### src/rtl/pixel_pkg.sv
// Shared definitions for the pixel line reader: pixel width and FSM state encoding.
package pixel_pkg;

    localparam int unsigned PIXEL_W = 24;

    typedef enum logic [1:0] {
        IDLE      = 2'd0,
        WAIT_FILL = 2'd1,
        STREAM    = 2'd2
    } state_e;

endpackage

### src/rtl/pixel_skid_buffer.sv
// Two-entry FIFO-ordered skid buffer between the pixel FIFO read port and the output stream.
module pixel_skid_buffer
    import pixel_pkg::*;
(
    input  logic               clk,
    input  logic               rst,
    input  logic               wr_en,
    input  logic [PIXEL_W-1:0] wr_data,
    input  logic               rd_en,
    output logic [PIXEL_W-1:0] rd_data,
    output logic [1:0]         count
);

    logic [PIXEL_W-1:0] mem_q [2];
    logic               wr_ptr_q;
    logic               rd_ptr_q;
    logic [1:0]         count_q;
    logic               pop;

    assign pop = rd_en && (count_q != 2'd0);

    // A write while full is only legal together with a pop; the slot being
    // overwritten is the one leaving, so ordering is preserved.
    always_ff @(posedge clk or negedge rst) begin
        if (!rst) begin
            mem_q[0] <= '0;
            mem_q[1] <= '0;
            wr_ptr_q <= 1'b0;
            rd_ptr_q <= 1'b0;
            count_q  <= 2'd0;
        end else begin
            if (wr_en) begin
                mem_q[wr_ptr_q] <= wr_data;
                wr_ptr_q        <= ~wr_ptr_q;
            end
            if (pop) begin
                rd_ptr_q <= ~rd_ptr_q;
            end
            if (wr_en && !pop) begin
                count_q <= count_q + 2'd1;
            end else if (!wr_en && pop) begin
                count_q <= count_q - 2'd1;
            end
        end
    end

    assign rd_data = mem_q[rd_ptr_q];
    assign count   = count_q;

endmodule

### src/rtl/pixel_line_reader.sv
// Streams one frame of pixels from a FIFO to a valid/ready output with SOF/SOL/EOL flags.
// Optional underrun reporting is built when PIXEL_LINE_READER_UNDERRUN_EN is defined.
module pixel_line_reader
    import pixel_pkg::*;
#(
    parameter int unsigned LINE_WIDTH  = 640,
    parameter int unsigned FRAME_LINES = 480
) (
    input  logic               clk,
    input  logic               rst,
    input  logic               enable,
    input  logic               fifoEmpty,
    output logic               fifoRdEn,
    input  logic [PIXEL_W-1:0] fifoData,
    output logic               outValid,
    input  logic               outReady,
    output logic [PIXEL_W-1:0] outPixel,
    output logic               outSof,
    output logic               outSol,
    output logic               outEol,
    output logic               underrunIrq,
    output logic [15:0]        underrunCount,
    output logic               busy
);

    localparam int unsigned TOTAL = LINE_WIDTH * FRAME_LINES;
    localparam int unsigned CNT_W = $clog2(TOTAL + 1);
    localparam int unsigned COL_W = (LINE_WIDTH > 1) ? $clog2(LINE_WIDTH) : 1;
    localparam int unsigned ROW_W = (FRAME_LINES > 1) ? $clog2(FRAME_LINES) : 1;

    state_e           state_q, state_d;
    logic [CNT_W-1:0] issued_q;
    logic [COL_W-1:0] col_q;
    logic [ROW_W-1:0] row_q;
    logic             inflight_q;
    logic [1:0]       occ;
    logic             xfer;
    logic             col_last;
    logic             row_last;
    logic             frame_end;
    logic             pops_left;

    pixel_skid_buffer u_skid (
        .clk     (clk),
        .rst     (rst),
        .wr_en   (inflight_q),
        .wr_data (fifoData),
        .rd_en   (xfer),
        .rd_data (outPixel),
        .count   (occ)
    );

    assign outValid  = (occ != 2'd0);
    assign xfer      = outValid && outReady;
    assign col_last  = (col_q == COL_W'(LINE_WIDTH - 1));
    assign row_last  = (row_q == ROW_W'(FRAME_LINES - 1));
    assign frame_end = xfer && col_last && row_last;
    assign pops_left = (issued_q < CNT_W'(TOTAL));

    // A transfer this cycle frees a skid slot, which keeps the pipe at 1 pixel/cycle.
    assign fifoRdEn = (state_q == STREAM) && !fifoEmpty && pops_left &&
                      (({1'b0, occ} + {2'b00, inflight_q}) < (3'd2 + {2'b00, xfer}));

    always_comb begin
        state_d = state_q;
        unique case (state_q)
            IDLE:      if (enable) state_d = WAIT_FILL;
            WAIT_FILL: if (!fifoEmpty) state_d = STREAM;
            STREAM:    if (frame_end) state_d = enable ? WAIT_FILL : IDLE;
            default:   state_d = IDLE;
        endcase
    end

    always_ff @(posedge clk or negedge rst) begin
        if (!rst) begin
            state_q    <= IDLE;
            issued_q   <= '0;
            col_q      <= '0;
            row_q      <= '0;
            inflight_q <= 1'b0;
        end else begin
            state_q    <= state_d;
            inflight_q <= fifoRdEn;
            if (frame_end) begin
                issued_q <= '0;
            end else if (fifoRdEn) begin
                issued_q <= issued_q + 1'b1;
            end
            if (xfer) begin
                if (col_last) begin
                    col_q <= '0;
                    row_q <= row_last ? '0 : row_q + 1'b1;
                end else begin
                    col_q <= col_q + 1'b1;
                end
            end
        end
    end

    assign busy   = (state_q != IDLE);
    assign outSol = outValid && (col_q == '0);
    assign outSof = outSol && (row_q == '0);
    assign outEol = outValid && col_last;

`ifdef PIXEL_LINE_READER_UNDERRUN_EN
    logic        underrun;
    logic        underrun_q;
    logic        irq_q;
    logic [15:0] urun_cnt_q;

    assign underrun = (state_q == STREAM) && (occ == 2'd0) && !inflight_q &&
                      fifoEmpty && pops_left;

    // One event per episode: rising edge of the underrun condition.
    always_ff @(posedge clk or negedge rst) begin
        if (!rst) begin
            underrun_q <= 1'b0;
            irq_q      <= 1'b0;
            urun_cnt_q <= 16'h0000;
        end else begin
            underrun_q <= underrun;
            irq_q      <= underrun && !underrun_q;
            if (underrun && !underrun_q && (urun_cnt_q != 16'hFFFF)) begin
                urun_cnt_q <= urun_cnt_q + 16'h0001;
            end
        end
    end

    assign underrunIrq   = irq_q;
    assign underrunCount = urun_cnt_q;
`else
    assign underrunIrq   = 1'b0;
    assign underrunCount = 16'h0000;
`endif

endmodule

### config.mk
export PLATFORM = ihp-sg13g2
export DESIGN_NAME = pixel_line_reader
export DESIGN_NICKNAME = d
export VERILOG_FILES = /design/src/rtl/pixel_pkg.sv /design/src/rtl/pixel_skid_buffer.sv /design/src/rtl/pixel_line_reader.sv
export SDC_FILE = /design/constraint.sdc
export NUM_CORES = 1
export LEC_CHECK = 0
export BUFFER_PORTS_ARGS = -buffer_cell sg13g2_buf_2
export CAP_MARGIN = 25
export CORE_MARGIN = 30
export CORE_UTILIZATION = 25
export DETAILED_ROUTE_END_ITERATION = 12
export GPL_TIMING_DRIVEN = 0
export PLACE_DENSITY = 0.42
export SLEW_MARGIN = 20
export SYNTH_ARGS = -nofsm -noshare
export SYNTH_HDL_FRONTEND = slang
export SYNTH_HIERARCHICAL = 1
export SYNTH_SLANG_ARGS = --single-unit
### constraint.sdc
create_clock -name clk -period 2.9 [get_ports clk]
set_clock_uncertainty 0.15 [all_clocks]
set_input_delay 0.58 -clock clk [delete_from_list [all_inputs] [get_ports clk]]
set_output_delay 0.58 -clock clk [all_outputs]
set_load 0.005 [all_outputs]
### ihp-sg13g2_excerpts/config.mk
# Some lines of ihp-sg13g2/config.mk
# A value set with ?= is a default, which the design's own settings replace.
export DONT_USE_CELLS += \
sg13g2_lgcp_1 \
sg13g2_sighold \
sg13g2_slgcp_1 \
sg13g2_dfrbp_2
export IO_PLACER_V ?= Metal2
export IO_PLACER_H ?= Metal3
export CORE_MARGIN ?= 17.5
export PLACE_DENSITY ?= 0.65
export MIN_ROUTING_LAYER    ?= Metal2
export MAX_ROUTING_LAYER    ?= Metal5
### ihp-sg13g2_excerpts/tech.lef
# Some lines of ihp-sg13g2/lef/sg13g2_tech.lef
LAYER Metal2
  TYPE ROUTING ;
  DIRECTION VERTICAL ;
  PITCH 0.48 ;
  WIDTH 0.20 ;
END Metal2
LAYER Metal3
  TYPE ROUTING ;
  DIRECTION HORIZONTAL ;
  PITCH 0.42 ;
  WIDTH 0.20 ;
END Metal3
LAYER Metal4
  TYPE ROUTING ;
  DIRECTION VERTICAL ;
  PITCH 0.48 ;
  WIDTH 0.20 ;
END Metal4
LAYER Metal5
  TYPE ROUTING ;
  DIRECTION HORIZONTAL ;
  PITCH 0.42 ;
  WIDTH 0.20 ;
END Metal5
# Some lines of ihp-sg13g2/lef/sg13g2_stdcell.lef
SITE CoreSite
  CLASS CORE ;
  SIZE 0.48 BY 3.78 ;
END CoreSite
### ihp-sg13g2_excerpts/setRC.tcl
# Some lines of ihp-sg13g2/setRC.tcl
# kohm/um and pF/um, for estimates until the routed wires are extracted.
set_layer_rc -layer Metal2 -resistance 2.53519E-03 -capacitance 1.69121E-04
set_layer_rc -layer Metal3 -resistance 1.54329E-03 -capacitance 1.82832E-04
set_layer_rc -layer Metal4 -resistance 6.31424E-04 -capacitance 1.66454E-04
set_layer_rc -layer Metal5 -resistance 6.84051E-04 -capacitance 8.57431E-05
set_wire_rc -signal -resistance 2.07259E-03 -capacitance 1.73072E-04
set_wire_rc -clock -resistance 2.48603E-03 -capacitance 1.44812E-04
### ihp-sg13g2_excerpts/cells.lib
/* Parts of the Liberty data used for synthesis and timing (excerpt, values as in the source).
   Cells: for some kinds of gate, the type with the most total area after synthesis. It also covers
   part of the worst setup path after synthesis. Delay tables are given for some arcs of that path.
   Other cells, attributes and tables are omitted. */
/* ihp-sg13g2/lib/sg13g2_stdcell_typ_1p20V_25C.lib */
library (sg13g2_stdcell_typ_1p20V_25C) {
  delay_model : table_lookup;
  capacitive_load_unit (1,pf);
  leakage_power_unit : "1pW";
  time_unit : "1ns";
  voltage_unit : "1V";
  nom_temperature : 25;
  nom_voltage : 1.2;
  operating_conditions (sg13g2_stdcell_typ_1p20V_25C) {
    process : 1;
    temperature : 25;
    voltage : 1.2;
  }
  lu_table_template (TIMING_DELAY_7x7ds1) {
    variable_1 : input_net_transition;
    variable_2 : total_output_net_capacitance;
  }
  cell (sg13g2_a221oi_1) {
    area : 14.5152;
    cell_leakage_power : 157.856;
    pin (Y) {
      direction : "output";
      function : "!((A1*A2)+(B1*B2)+C1)";
      max_capacitance : 0.3;
    }
    pin (A1) {
      direction : "input";
      capacitance : 0.00296655;
    }
    pin (A2) {
      direction : "input";
      capacitance : 0.00300247;
    }
    pin (B1) {
      direction : "input";
      capacitance : 0.00292453;
    }
    pin (B2) {
      direction : "input";
      capacitance : 0.00302059;
    }
    pin (C1) {
      direction : "input";
      capacitance : 0.0028559;
    }
  }
  cell (sg13g2_dfrbpq_1) {
    area : 48.9888;
    cell_leakage_power : 510.516;
    pin (Q) {
      direction : "output";
      function : "IQ";
      max_capacitance : 0.3;
    }
    pin (CLK) {
      direction : "input";
      capacitance : 0.00276968;
    }
    pin (D) {
      direction : "input";
      capacitance : 0.00141962;
    }
    pin (RESET_B) {
      direction : "input";
      capacitance : 0.00508666;
    }
    ff (IQ,IQN) {
      clear : "RESET_B'";
      clocked_on : "CLK";
      next_state : "D";
    }
  }
  cell (sg13g2_mux2_1) {
    area : 18.144;
    cell_leakage_power : 246.339;
    pin (X) {
      direction : "output";
      function : "(!S*A0)+(S*A1)";
      max_capacitance : 0.3;
    }
    pin (A0) {
      direction : "input";
      capacitance : 0.00278055;
    }
    pin (A1) {
      direction : "input";
      capacitance : 0.00288461;
    }
    pin (S) {
      direction : "input";
      capacitance : 0.00505031;
    }
  }
  cell (sg13g2_nand2b_1) {
    area : 9.072;
    pin (Y) {
      direction : "output";
      function : "!(!A_N*B)";
      max_capacitance : 0.3;
      timing () {
        related_pin : "A_N";
        timing_sense : positive_unate;
        timing_type : combinational;
        cell_rise (TIMING_DELAY_7x7ds1) {
          index_1 ("0.0186, 0.0966, 0.174, 0.3294, 0.6408, 1.263, 2.5074");
          index_2 ("0.001, 0.0234, 0.039, 0.0648, 0.108, 0.18, 0.3");
          values ( \
            "0.0520899, 0.117563, 0.161084, 0.23316, 0.35317, 0.5536, 0.887144", \
            "0.0854411, 0.151485, 0.195193, 0.267197, 0.387421, 0.587662, 0.921631", \
            "0.106475, 0.173123, 0.216762, 0.288729, 0.409, 0.609352, 0.943071", \
            "0.136113, 0.205001, 0.248552, 0.320037, 0.440378, 0.640785, 0.97438", \
            "0.176159, 0.251246, 0.294552, 0.365985, 0.48575, 0.68581, 1.01954", \
            "0.230913, 0.318409, 0.361631, 0.432675, 0.552261, 0.75204, 1.08467", \
            "0.301708, 0.409804, 0.456663, 0.529058, 0.649462, 0.848381, 1.18183" \
          );
        }
      }
    }
    pin (A_N) {
      direction : "input";
      capacitance : 0.00224218;
    }
    pin (B) {
      direction : "input";
      capacitance : 0.00302537;
    }
  }
  cell (sg13g2_nand4_1) {
    area : 10.8864;
    cell_leakage_power : 91.5718;
    pin (Y) {
      direction : "output";
      function : "!(A*B*C*D)";
      max_capacitance : 0.3;
    }
    pin (A) {
      direction : "input";
      capacitance : 0.00287103;
    }
    pin (B) {
      direction : "input";
      capacitance : 0.00301034;
    }
    pin (C) {
      direction : "input";
      capacitance : 0.00302907;
    }
    pin (D) {
      direction : "input";
      capacitance : 0.00299934;
    }
  }
  cell (sg13g2_nor4_2) {
    area : 21.7728;
    pin (Y) {
      direction : "output";
      function : "!(A+B+C+D)";
      max_capacitance : 0.6;
      timing () {
        related_pin : "C";
        timing_sense : negative_unate;
        timing_type : combinational;
        cell_rise (TIMING_DELAY_7x7ds1) {
          index_1 ("0.0186, 0.0966, 0.174, 0.3294, 0.6408, 1.263, 2.5074");
          index_2 ("0.001, 0.0468, 0.078, 0.1296, 0.216, 0.36, 0.6");
          values ( \
            "0.0914896, 0.366506, 0.550948, 0.855455, 1.36546, 2.2153, 3.6316", \
            "0.115165, 0.392629, 0.577629, 0.883228, 1.39341, 2.24354, 3.6603", \
            "0.13108, 0.416917, 0.602156, 0.908036, 1.41844, 2.26848, 3.6865", \
            "0.153907, 0.466131, 0.653109, 0.959166, 1.47017, 2.32141, 3.73868", \
            "0.184139, 0.555214, 0.753106, 1.06475, 1.57717, 2.42881, 3.84633", \
            "0.230443, 0.693614, 0.92144, 1.25852, 1.78741, 2.64101, 4.05772", \
            "0.308915, 0.898428, 1.17894, 1.57503, 2.16212, 3.05847, 4.48963" \
          );
        }
      }
    }
    pin (A) {
      direction : "input";
      capacitance : 0.00575888;
    }
    pin (B) {
      direction : "input";
      capacitance : 0.00571716;
    }
    pin (C) {
      direction : "input";
      capacitance : 0.00567206;
    }
    pin (D) {
      direction : "input";
      capacitance : 0.00553397;
    }
  }
  cell (sg13g2_xnor2_1) {
    area : 14.5152;
    cell_leakage_power : 194.767;
    pin (Y) {
      direction : "output";
      function : "!(A^B)";
      max_capacitance : 0.3;
    }
    pin (A) {
      direction : "input";
      capacitance : 0.00562179;
    }
    pin (B) {
      direction : "input";
      capacitance : 0.00508831;
    }
  }
}
Cells and area after synthesis, for the excerpt's cell types
{ "synth_cells_by_type": {"columns": ["lib_cell", "n", "total_area_um2"], "rows": [
  ["dfrbpq_1", 93, 4556.0],
  ["mux2_1", 72, 1306.4],
  ["nand4_1", 22, 239.5],
  ["a221oi_1", 16, 232.2],
  ["nand2b_1", 21, 190.5],
  ["xnor2_1", 12, 174.2],
  ["nor4_2", 2, 43.5],
  ["other types (24)", 167, 1591.2],
  ["all cells", 405, 8333.5]
]} }

Cell delays on the worst setup path before layout
Ideal clock, no wire load.
{ "synth_launch": {"path_kind": "input -> output", "input_arrival_ns": 0.5800} }
{ "synth_arcs": {"columns": ["lib_cell", "arc", "edge_in_out", "input_transition_ns", "fanout", "output_load_pF", "cell_delay_ns"], "rows": [
  ["nand2b_1", "A_N -> Y", "rise -> rise", 0.0000, 1, 0.0031, 0.0502],
  ["a21oi_1", "A2 -> Y", "rise -> fall", 0.0339, 1, 0.0056, 0.0693],
  ["nor4_2", "C -> Y", "fall -> rise", 0.0568, 8, 0.0224, 0.2322],
  ["buf_1", "A -> X", "rise -> rise", 0.2486, 11, 0.0344, 0.2167]
]} }
{ "synth_capture": {"arrival_ns": 1.1485, "t_required_ns": 2.1700, "setup_slack_ns": 1.0215} }

==> qor.yml <==
status:
  status: "complete, but fails checks"
  violations: "max-fanout violations"
global_routing:
  grtUsagemetal3_pct: 6.84
  grt_pass1_wl_um: 25400
  metal4_usage_pct: 0.0296
  grtUsagemetal2_pct: 9.08
  grt_use_total_pct: 3.93
  busiest_layer: "Metal2"
  grt.overflow.total: 0
  antenna_found_initial: 0
  grt_pass1_vias: 3676
  grt_max_degree: 17
clock_network:
  cts_setup_buffers: 0
  clock_sinks: 93
  cts_tree: "done"
  clkTransAtPathRegs_ns: 0.03
  cts_buffer_depth: 2
  hold_buffers: 0
  numCtsBuffers: 17
  htreeDepth: 4
  clk_latency_ns: 0.30
  ctsResizeCount: 0
  cts-root-buf: "buf_8"
layout:
  drive_above_1_share_pct: 18.3
  syn2layout_area_growth_pct: 19.5
  post-route-util_pct: 30.2
  diodes: 0
  design_area_um2: 9960
  final_nets: 557
die:
  placementRows: 48
  taps: 0
  die_w_um: 243
  die-area_um2: 58800
  pin_count: 76
  core-area_um2: 33000
  start_util_pct: 25.2
  dieHeight_um: 243
synthesis:
  avgSynthCellArea_um2: 20.6
  synth-warning-count: 4
  seq_area_frac_synth_pct: 54.7
  synthDistinctLibCells: 31
  synth_ff_type: "dfrbpq_1"
  synth_seq_cells: 93
  syn_area_um2: 8330
  syn_inst: 405
setup_path:
  worstPathRequired_ns: 2.17
  cp_max_fo: 8
  critPathKind: "in2out"
  r2r_slack_ns: 1.13
  crit_path_start_kind: "input pin"
  setup.worst_path.start: "outReady"
  r2r-start: "u_skid/count[1]$_DFFE_PN0P_"
  reg2reg_depth: 7
  crit_end: "fifoRdEn"
  crit_arrival_ns: 1.51
  cp-end-kind: "primary output"
  reg2reg_to: "state_q[1]$_DFFE_PN0P_"
detailed_routing:
  route.vias.total: 3329
  via_per_inst: 6.29
  drt_wl_total_um: 17100
  dr_wl_metal3_um: 8050
  wl_metal4_um: 91
  wl_metal2_um: 8950
  drc: 0
  drtIter0Drc: 129
  wl_per_cell_um: 32.3
  dr.pass1.iters: 4
  final_antenna_net_count: 0
power:
  p_per_area_nw_per_um2: 307
  power.leakage_uw: 1.50
  peakVddDrop_v: 0.00257
sta:
  finalSetupTns_ns: 0
  finalHoldViolCount: 0
  slew_violations: 0
  setup_viol: 0
  worst_slack_ns: 0.658
  drv_fanout: 1
  fmax_mhz: 446
  finalCritPeriodShare_pct: 77.3
  fin_crit_ns: 2.24
  grt_setup_unrepaired: "false"
  relSlewSlack_pct: 84.7
  worstMarginPinSlew_ns: 0.385
placed_design:
  placedInstanceArea_um2: 9190
  post-place-ws_ns: 0.610
  gp_congestion: 0.522
  dp_hpwl_um: 13200
  io_buffers: 58
job:
  cap_violations: 0
worst_hold_path:
  hold_path_class: "reg2reg"
## cells in the mapped netlist (all sizes together) (9+ instances only)
cell type  number  area share [%]
nand4          22             2.9
o21ai          14             1.5
buf            36             5.0
nor2           12             1.0
mux2           76              17
inv            24             1.6
nand2          14             1.3
xnor2          12             2.1
nand2b         21             2.3
dfrbpq         93              55
and2           13             1.4
nor3            9            0.98
a221oi         16             2.8
## sequential cells by signal, summed over array words and instances (netlist names)
signal and flops:
issued_q 19, u_skid/rd_ptr_q 1, col_q 10, u_skid/count 2
u_skid/mem_q 48, inflight_q 1, u_skid/wr_ptr_q 1, state_q 2
row_q 9
## how the worst min path moves through the flow
stage	startpoint	to	slack, ns	cells past startpoint
5_1_grt	col_q[6]$_DFFE_PN0P_	col_q[6]$_DFFE_PN0P_	0.16	1
3_5_place_dp	col_q[6]$_DFFE_PN0P_	col_q[6]$_DFFE_PN0P_	0.14	1
2_1_floorplan	col_q[6]$_DFFE_PN0P_	col_q[6]$_DFFE_PN0P_	0.12	1
6_report	row_q[1]$_DFFE_PN0P_	row_q[1]$_DFFE_PN0P_	0.14	1
3_3_place_gp	row_q[3]$_DFFE_PN0P_	row_q[3]$_DFFE_PN0P_	0.13	1
4_1_cts	row_q[1]$_DFFE_PN0P_	row_q[1]$_DFFE_PN0P_	0.15	1
## layout by cell type, fill, tap and decap left out, types with 16 or more instances in the layout
cell	count
a221oi_1	16
nand4_1	22
mux2_1	72
dfrbpq_1	93
tielo	17
buf_1	53
inv_1	27
buf_2	65
nand2b_1	21
buf_16	18
## power by group
group	switching (uW)	internal, uW	total [uW]
clock	397	828	1230
combinational	45.1	47.3	92.4
sequential	14.5	1730	1740
total	456	2600	3060
## metal layers
layer	share of wire (%)	up-vias
Metal1	-	1729
Metal4	0.53	0
Metal3	47	24
Metal2	52	1576
Metal5	0	-
## cells by family (layout without fill, tap and decap cells)
family / Yosys count / after routing / share of synthesized area [%]
flops: 93 / 93 / 54.7
mux: 76 / 76 / 16.6
other cells: 1 / 17 / 0.0871
buf+inv: 60 / 168 / 6.55
compound gates: 35 / 35 / 4.86
simple gates: 123 / 123 / 14.2
xor+xnor: 17 / 17 / 2.96
## final cells by class
type	count	area, um2
buffer	36	415
clock inverter	3	16.3
timing repair buffer	88	744
fill	2161	23000
tie	17	123
inverter	24	131
sequential	93	4560
clock buffer	17	749
multi-input combinational	251	3220
## per-stage QoR
step / hold WS (ns) / instances / power (uW)
finish: 0.140 / 529 / 3060
global placement: 0.135 / 479 / 1840
detailed placement: 0.136 / 509 / 1850
CTS: 0.146 / 529 / 3090
global route: 0.155 / 529 / 3150
floorplan: 0.116 / 421 / 1790
## worst max-delay path: stages
cell	delay, ns
buf_2	0.10
nand2b_1	0.09
a21oi_1	0.08
nor4_2	0.34
buf_1	0.21
buf_2	0.11
Power figures use the tool's default switching activity.
